$ cat src/rtl/sensor_pkg.sv
// Shared constants, channel indices and state encoding for the sensor conditioning front end.
package sensor_pkg;

    localparam int unsigned DATA_W   = 8;
    localparam int unsigned NUM_CH   = 3;
    localparam int unsigned RUN_W    = 3;

    localparam int unsigned CH_LOAD  = 0;
    localparam int unsigned CH_WATER = 1;
    localparam int unsigned CH_DET   = 2;

    localparam logic [DATA_W-1:0] OOR_LO = 8'h00;
    localparam logic [DATA_W-1:0] OOR_HI = 8'hFF;

    typedef enum logic {
        FILL = 1'b0,
        RUN  = 1'b1
    } cond_state_e;

    // A rail-stuck reading (all zeros or all ones) is treated as a broken sensor.
    function automatic logic is_out_of_range(input logic [DATA_W-1:0] sample);
        return (sample == OOR_LO) || (sample == OOR_HI);
    endfunction

endpackage

$ cat src/rtl/sensor_avg_channel.sv
// One sensor channel: moving-average window with running sum, plus sticky
// fault detection on consecutive rail-stuck samples.
module sensor_avg_channel
    import sensor_pkg::*;
#(
    parameter int unsigned AVG_LOG2  = 2,
    parameter int unsigned FAULT_RUN = 3
) (
    input  logic              clk,
    input  logic              rst_n,
    input  logic              tick,
    input  logic              clear_fault,
    input  logic [DATA_W-1:0] raw,
    output logic [DATA_W-1:0] avg,
    output logic              fault
);

    localparam int unsigned DEPTH = 1 << AVG_LOG2;
    localparam int unsigned SUM_W = DATA_W + AVG_LOG2;

    logic [DATA_W-1:0] window [DEPTH];
    logic [SUM_W-1:0]  sum;
    logic [SUM_W-1:0]  sum_next;
    logic [RUN_W-1:0]  run_cnt;
    logic [RUN_W-1:0]  run_next;

    // Sum always contains the oldest sample, so the subtraction never underflows.
    always_comb begin
        sum_next = sum + SUM_W'(raw) - SUM_W'(window[DEPTH-1]);
        run_next = '0;
        if (is_out_of_range(raw)) begin
            run_next = (run_cnt >= RUN_W'(FAULT_RUN)) ? run_cnt : run_cnt + RUN_W'(1);
        end
    end

    always_ff @(posedge clk or negedge rst_n) begin
        if (!rst_n) begin
            for (int unsigned i = 0; i < DEPTH; i++) begin
                window[i] <= '0;
            end
            sum <= '0;
            avg <= '0;
        end else if (tick) begin
            window[0] <= raw;
            for (int unsigned i = 1; i < DEPTH; i++) begin
                window[i] <= window[i-1];
            end
            sum <= sum_next;
            avg <= sum_next[SUM_W-1:AVG_LOG2];
        end
    end

    // Clearing wins over a coincident tick; that sample is not counted.
    always_ff @(posedge clk or negedge rst_n) begin
        if (!rst_n) begin
            run_cnt <= '0;
            fault   <= 1'b0;
        end else if (clear_fault) begin
            run_cnt <= '0;
            fault   <= 1'b0;
        end else if (tick) begin
            run_cnt <= run_next;
            if (run_next == RUN_W'(FAULT_RUN)) begin
                fault <= 1'b1;
            end
        end
    end

endmodule

$ cat src/rtl/sensor_conditioner.sv
// Sensor front end: divided-rate sampling of three raw sensors into moving-average
// filters, with window-fill tracking, a per-sample strobe and sticky fault flags.
module sensor_conditioner
    import sensor_pkg::*;
#(
    parameter int unsigned SAMPLE_DIV = 4,
    parameter int unsigned AVG_LOG2   = 2,
    parameter int unsigned FAULT_RUN  = 3
) (
    input  logic              clk,
    input  logic              rst,
    input  logic              hold,
    input  logic              clear_fault,
    input  logic [DATA_W-1:0] load_raw,
    input  logic [DATA_W-1:0] water_raw,
    input  logic [DATA_W-1:0] det_raw,
    output logic [DATA_W-1:0] load_sensor,
    output logic [DATA_W-1:0] water_sensor,
    output logic [DATA_W-1:0] detergent_sensor,
    output logic              data_valid,
    output logic              sample_strobe,
    output logic [NUM_CH-1:0] sensor_fault
);

    localparam int unsigned DIV_W  = (SAMPLE_DIV > 2) ? $clog2(SAMPLE_DIV) : 1;
    localparam int unsigned DEPTH  = 1 << AVG_LOG2;
    localparam int unsigned FILL_W = AVG_LOG2;

    logic [DIV_W-1:0]  div_cnt;
    logic              tick_c;
    cond_state_e       state;
    cond_state_e       state_d;
    logic [FILL_W-1:0] fill_cnt;
    logic [FILL_W-1:0] fill_cnt_d;
    logic              data_valid_d;

    assign tick_c = !hold && (div_cnt == DIV_W'(SAMPLE_DIV - 1));

    // Sample-rate divider; frozen while hold is asserted.
    always_ff @(posedge clk or negedge rst) begin
        if (!rst) begin
            div_cnt <= '0;
        end else if (!hold) begin
            div_cnt <= tick_c ? '0 : div_cnt + DIV_W'(1);
        end
    end

    always_ff @(posedge clk or negedge rst) begin
        if (!rst) begin
            state         <= FILL;
            fill_cnt      <= '0;
            data_valid    <= 1'b0;
            sample_strobe <= 1'b0;
        end else begin
            state         <= state_d;
            fill_cnt      <= fill_cnt_d;
            data_valid    <= data_valid_d;
            sample_strobe <= tick_c;
        end
    end

    // Window-fill tracking: valid once every window slot holds a real sample.
    always_comb begin
        state_d      = state;
        fill_cnt_d   = fill_cnt;
        data_valid_d = data_valid;
        case (state)
            FILL: begin
                if (tick_c) begin
                    if (fill_cnt == FILL_W'(DEPTH - 1)) begin
                        state_d      = RUN;
                        data_valid_d = 1'b1;
                    end else begin
                        fill_cnt_d = fill_cnt + FILL_W'(1);
                    end
                end
            end
            RUN: begin
                data_valid_d = 1'b1;
            end
            default: begin
                state_d = FILL;
            end
        endcase
    end

    sensor_avg_channel #(
        .AVG_LOG2  (AVG_LOG2),
        .FAULT_RUN (FAULT_RUN)
    ) u_load (
        .clk         (clk),
        .rst_n       (rst),
        .tick        (tick_c),
        .clear_fault (clear_fault),
        .raw         (load_raw),
        .avg         (load_sensor),
        .fault       (sensor_fault[CH_LOAD])
    );

    sensor_avg_channel #(
        .AVG_LOG2  (AVG_LOG2),
        .FAULT_RUN (FAULT_RUN)
    ) u_water (
        .clk         (clk),
        .rst_n       (rst),
        .tick        (tick_c),
        .clear_fault (clear_fault),
        .raw         (water_raw),
        .avg         (water_sensor),
        .fault       (sensor_fault[CH_WATER])
    );

    sensor_avg_channel #(
        .AVG_LOG2  (AVG_LOG2),
        .FAULT_RUN (FAULT_RUN)
    ) u_det (
        .clk         (clk),
        .rst_n       (rst),
        .tick        (tick_c),
        .clear_fault (clear_fault),
        .raw         (det_raw),
        .avg         (detergent_sensor),
        .fault       (sensor_fault[CH_DET])
    );

endmodule
$ cat config.mk
export PLATFORM = ihp-sg13g2
export DESIGN_NAME = sensor_conditioner
export DESIGN_NICKNAME = d
export VERILOG_FILES = /design/src/rtl/sensor_pkg.sv /design/src/rtl/sensor_avg_channel.sv /design/src/rtl/sensor_conditioner.sv
export SDC_FILE = /design/constraint.sdc
export NUM_CORES = 1
export LEC_CHECK = 0
export BUFFER_PORTS_ARGS = -buffer_cell sg13g2_buf_2
export CORE_ASPECT_RATIO = 0.7
export CORE_MARGIN = 24
export CORE_UTILIZATION = 56
export CTS_BUF_LIST = sg13g2_buf_8
export DETAILED_ROUTE_END_ITERATION = 12
export PLACE_DENSITY = 0.92
export SLEW_MARGIN = 10
export SYNTH_ARGS = -nofsm -noshare
export SYNTH_HDL_FRONTEND = slang
export SYNTH_SLANG_ARGS = --single-unit
$ cat constraint.sdc
create_clock -name clk -period 1.9 [get_ports clk]
set_input_delay 0.095 -clock clk [delete_from_list [all_inputs] [get_ports clk]]
set_output_delay 0.095 -clock clk [all_outputs]
set_load 0.03 [all_outputs]
=== Word-level counts from Yosys, hierarchy flattened ===
Index checks and enable logic that the tools add are counted.

* Flip-flop bits (word level): 169
* Input port bits: 28
* Output and inout port bits: 29

* Add/sub/neg operators: 11
* Magnitude comparators: 3
* Equal/unequal tests: 10
* Multiplexer cells: 28
* Bitwise gates (word level): 2
* Reductions and logical operators: 17

{| class="wikitable"
|+ Operators with widths
! cell !! count
|-
| 3-bit two-way mux || 12
|-
| 10-bit by 8-bit adder with 10-bit output || 3
|-
| 10-bit by 8-bit subtractor with 10-bit output || 3
|-
| 8-bit equality test (second input constant) || 3
|-
| 8-bit zero test || 3
|-
| 1-bit two-way mux || 14
|-
| 3-bit by 1-bit adder with 3-bit output (second input constant) || 3
|-
| 3-bit by 2-bit equality test with 1-bit output (second input constant) || 3
|-
| 3-bit by 2-bit >= comparator with 1-bit output (second input constant) || 3
|-
| 2-bit AND reduction || 4
|-
| 2-bit nonzero test || 4
|-
| 2-bit by 1-bit adder with 2-bit output (second input constant) || 2
|-
| 2-bit equality test (second input constant) || 2
|-
| 2-bit inequality test (second input constant) || 2
|-
| 1-bit logical OR || 3
|-
| 3-bit AND reduction || 1
|-
| 2-bit two-way mux || 1
|-
| 1-bit NOT || 2
|-
| 1-bit case mux with 2 select lines || 1
|-
| 1-bit logical AND || 1
|-
| 1-bit zero test || 1
|}

=== Logic depth before layout (Yosys ltp) ===
* Word-level depth: 7
* Depth in mapped cells: 15
* Mapped depth without buffers: 12

=== By module ===
From an unflattened synthesis, not the netlist that was laid out.

* Cell total of the unflattened synthesis: 905
* Area, all modules: 15372.4 um2

{| class="wikitable"
|+ By module, submodules not included
! module !! instances !! cells an instance !! area each (um2)
|-
| sensor_avg_channel || 3 || 295 || 4962.0
|-
| sensor_conditioner || 1 || 20 || 486.3
|}

=== Worst setup path before layout ===
Ideal clock, no wire load.

* Path kind: register to register
* From: reg u_water.window[1] (netlist bit)
* To: reg u_water.avg[6]
* Library setup time: 127 ps
* Data arrival time: 1762 ps
* Data required time: 1773 ps
* Path slack: 11 ps
* Cell stages (with the launch flop): 13
* Buffers on the path: 0
* Cells stage by stage: dfrbpq_1 > nand2b_2 > a21o_1 > a221oi_1 > nand4_1 > nand3_1 > a221oi_1 > or4_2 > a22oi_1 > a22oi_1 > nand2b_1 > o21ai_1 > xnor2_1

* Cells in the longest elaborated chain, start to end: 1

{| class="wikitable"
|+ Ends and longest elaborated chain
! element !! RTL line !! RTL
|-
| start, declared || sensor_avg_channel.sv:21 || <nowiki>logic [DATA_W-1:0] window [DEPTH];</nowiki>
|-
| start signal, assigned by index || sensor_avg_channel.sv:46 || <nowiki>window[i] <= window[i-1];</nowiki>
|-
| 10-bit by 8-bit subtractor with 10-bit output || sensor_avg_channel.sv:29 || <nowiki>sum_next = sum + SUM_W'(raw) - SUM_W'(window[DEPTH-1]);</nowiki>
|-
| end signal, assigned || sensor_avg_channel.sv:49 || <nowiki>avg <= sum_next[SUM_W-1:AVG_LOG2];</nowiki>
|-
| end, declared || sensor_avg_channel.sv:14 || <nowiki>output logic [DATA_W-1:0] avg,</nowiki>
|}

Every way passes these cells.
A chain may end at the register's enable or synchronous reset.

=== Worst setup path after layout ===
* From: reg u_water.window[1] (netlist bit)
* To: reg u_water.avg[4]

Same word-level chain as after synthesis.

==> reports/metrics.cfg <==
[run_status]
outcome = finished, violations left
violations = fanout limit, setup timing

[worst_setup_path]
r2r_start = u_water.window[1]$_DFFE_PN0P_
startpoint_type = register
end_kind = register
r2r_slack_ps = -260
path_cells = nand2b_2, a21o_1, a221oi_1, buf_2, buf_1, nor3_1, nor3_2, a221oi_1, buf_2, or4_2, buf_1, mux2_2, nor2_2, nand4_1, xnor2_1, o21ai_1
critical_path_buf_inv_count = 4
cp_top_family = simple AND/OR/NAND/NOR gates
r2r-end = u_water.avg[4]$_DFFE_PN0P_
ff2ff_path_depth = 16
crit_arrival_ps = 2320
crit_path_max_incr_delay_ps = 260
crit_type = register to register
path_max_fanout = 3
worst_path_max_delay_cell = or4_2
cp.required_ps = 2060

[cells_and_area]
fin_nets = 1093
drive_gt1_frac = 0.163
final_cells = 1078
layout.cells.most_common = dfrbpq_1
final_cell_mix = 142 x dfrbpq_1, 140 x buf_1, 96 x mux2_1, 77 x buf_2, 75 x o21ai_1
post-route-util = 0.675
finalInstanceArea_um2 = 17500
synthToLayoutAreaGrowth_pct = 15.8
diodes = 0

[global_route]
grtUsageTotal = 0.0826
grt_max_degree = 17
grt_pass1_vias = 6909
overflow = 0
grt_pass1_wl_um = 44900
antenna_found_initial = 0

[timing]
layout_min_cycle_time_ps = 2160
rsz0062_at_grt = true
drv_slew = 0
final-setup-viol-count = 14
max_slew_margin = 0.860
tightest_slew_ps = 352
fin_worst_skew_ps = 4.73
fmax_ghz = 0.464
finalCritPeriodShare = 1.13
drv_fanout = 1
finalWorstSetupSlack_ps = -256
final-hold-violation-count = 0

[floorplanning]
die_x_um = 244
rows = 35
fp.dieArea_um2 = 45400
fp.coreArea_um2 = 26000
die_h_um = 186
start_util = 0.583
pin_count = 57
nWellTaps = 0

[worst_hold_path]
min_path_type = primary input to register
hold_depth = 2
min_from = det_raw[0]
min_to = u_det.window[24]$_DFFE_PN0P_

[yosys]
yosys.area_share.simple = 0.157
synth_mux_area_frac = 0.118
synthCells = 888
syn_avg_cell_area_um2 = 17.0
synth.area.top_cells = dfrbpq_1 47%, mux2_1 12%, xnor2_1 6.8%, o21ai_1 4.5%, buf_1 3.9%
synthXorXnorAreaFrac = 0.0892
yosysTopAreaCellShare = 0.469
synth.distinct_cells = 39
synth_compound_area_frac = 0.103
syn-num-nets = 916
synth_comb_area_leader = simple AND/OR/NAND/NOR gates
synth-seq-cells = 145
syn_area_um2 = 15100
yosysSeqAreaShare = 0.469
yosysWarnings = 1
yosysTopAreaCell = dfrbpq_1

[power]
finalPower_mw = 16.4
p_seq_frac = 0.415
p_int_mw = 11.2
switching_share = 0.316
irDropWorstVdd_mv = 13.2
comb_power_share = 0.406
power_density_nw_per_um2 = 934
p_switching_mw = 5.18
clockPowerShare = 0.180
leakage_nw = 667

[route]
metal2_length_um = 14900
drt_iter0_drc = 438
num_vias = 6891
wl_per_cell_um = 26.4
wl_metal3_um = 12500
wirelength_um = 28500
drc = 0
metal4WireLength_um = 1140
dr.pass1.iters = 7
routed_via_density = 6.39
antenna_left = 0

[clock_network]
clock-sinks = 145
htreeDepth = 5
root_buffer = buf_8
insertion_delay_ps = 300
cts_buffers = 49
clockBufferDepth = 3
clk_pin_slew_worst_paths_ps = 30
cts_tree = done

[placement]
place_inst = 976
dp_hpwl_um = 19500
place_area_um2 = 15800
placement.io_buffers = 56
dp_slack_ps = -205
place.gp.congestion = 0.471

[flow_run]
drv_cap = 0

-- Yosys cell counts --
master	number
or4_2	2
a21oi_1	50
and3_1	1
xor2_1	22
inv_1	25
a22oi_1	8
nand3b_1	9
a221oi_1	8
or2_1	6
mux2_1	96
nor3_1	15
or3_2	1
and2_1	13
a21oi_2	2
o21ai_1	75
nor4_1	12
nor2b_1	10
xnor2_1	71
or3_1	7
nand3_1	14
inv_4	1
nand2b_1	20
nand2_2	1
nand2b_2	1
buf_4	5
dfrbpq_1	145
nand2_1	71
nand4_1	10
nor3_2	1
mux2_2	2
a21o_1	15
nor4_2	2
nor2_1	74
nor2b_2	1
buf_1	81
nor2_2	1
buf_8	5
buf_2	4
inv_2	1
-- through the flow --
step                hold WS, ps  setup TNS, ps
floorplan                   172              0
global placement            215           -253
detailed placement          226          -1160
CTS                        13.5           -828
global route               10.8          -3710
finish                     23.0          -1640
-- how the worst max path moves through the flow --
stage / from / to / cells past startpoint
after floorplan: u_water.window[1]$_DFFE_PN0P_ / u_water.avg[6]$_DFFE_PN0P_ / 12
after global placement: u_water.window[1]$_DFFE_PN0P_ / u_water.avg[6]$_DFFE_PN0P_ / 12
after detailed placement: u_water.window[1]$_DFFE_PN0P_ / u_water.avg[6]$_DFFE_PN0P_ / 12
after CTS: u_water.sum[0]$_DFFE_PN0P_ / u_water.avg[6]$_DFFE_PN0P_ / 16
after global routing: u_water.window[1]$_DFFE_PN0P_ / u_water.avg[6]$_DFFE_PN0P_ / 14
final: u_water.window[1]$_DFFE_PN0P_ / u_water.avg[4]$_DFFE_PN0P_ / 16
-- routing by layer --
layer   part of all wire  track usage  vias up
Metal3              0.44        0.130      231
Metal4             0.040     0.000388        0
Metal5                 0            0        -
Metal2              0.52        0.209     3194
Metal1                 -            -     3466
-- flip-flops by register name (all words and copies together) (netlist names), 3 cells and up --
signal           cells
u_det.run_cnt        3
u_det.sum           10
u_det.window        32
u_load.run_cnt       3
u_load.sum          10
u_load.window       32
u_water.avg          8
u_water.run_cnt      3
u_water.window      32
-- power groups by stage --
| stage | clock (mW) | combinational (mW) | sequential (mW) |
|---|---|---|---|
| 3_3_place_gp | 0 | 5.58 | 6.72 |
| 3_5_place_dp | 0 | 5.83 | 6.77 |
| 2_1_floorplan | 0 | 4.78 | 6.48 |
| 6_report | 2.94 | 6.64 | 6.79 |
| 5_1_grt | 3.10 | 7.24 | 6.92 |
| 4_1_cts | 2.94 | 6.19 | 6.78 |
-- kinds of logic (layout without fill, tap and decap cells) --
logic type,Yosys count,count (layout)
compound gates,158,158
xor+xnor,93,93
buf+inv,122,312
flops,145,145
mux,98,98
simple gates,272,272
-- final cells by class --
type | count | area (µm²)
clock inverters | 15 | 81.6
multi-input cells | 621 | 7220
fillers | 1135 | 8450
repair buffers | 221 | 1790
flip-flops and latches | 145 | 7110
clock buffers | 49 | 1160
inverters | 27 | 154
-- what timing repair did --
action / CTS / global route
hold endpoints to repair: 3 / 0
hold buffers: 2 / 0
resized for setup: 24 / 24
setup buffers: 19 / 18
pin swaps: 45 / 48
endpoints found under the setup margin: 13 / 18
No activity file was read; power rests on OpenSTA's default activity.
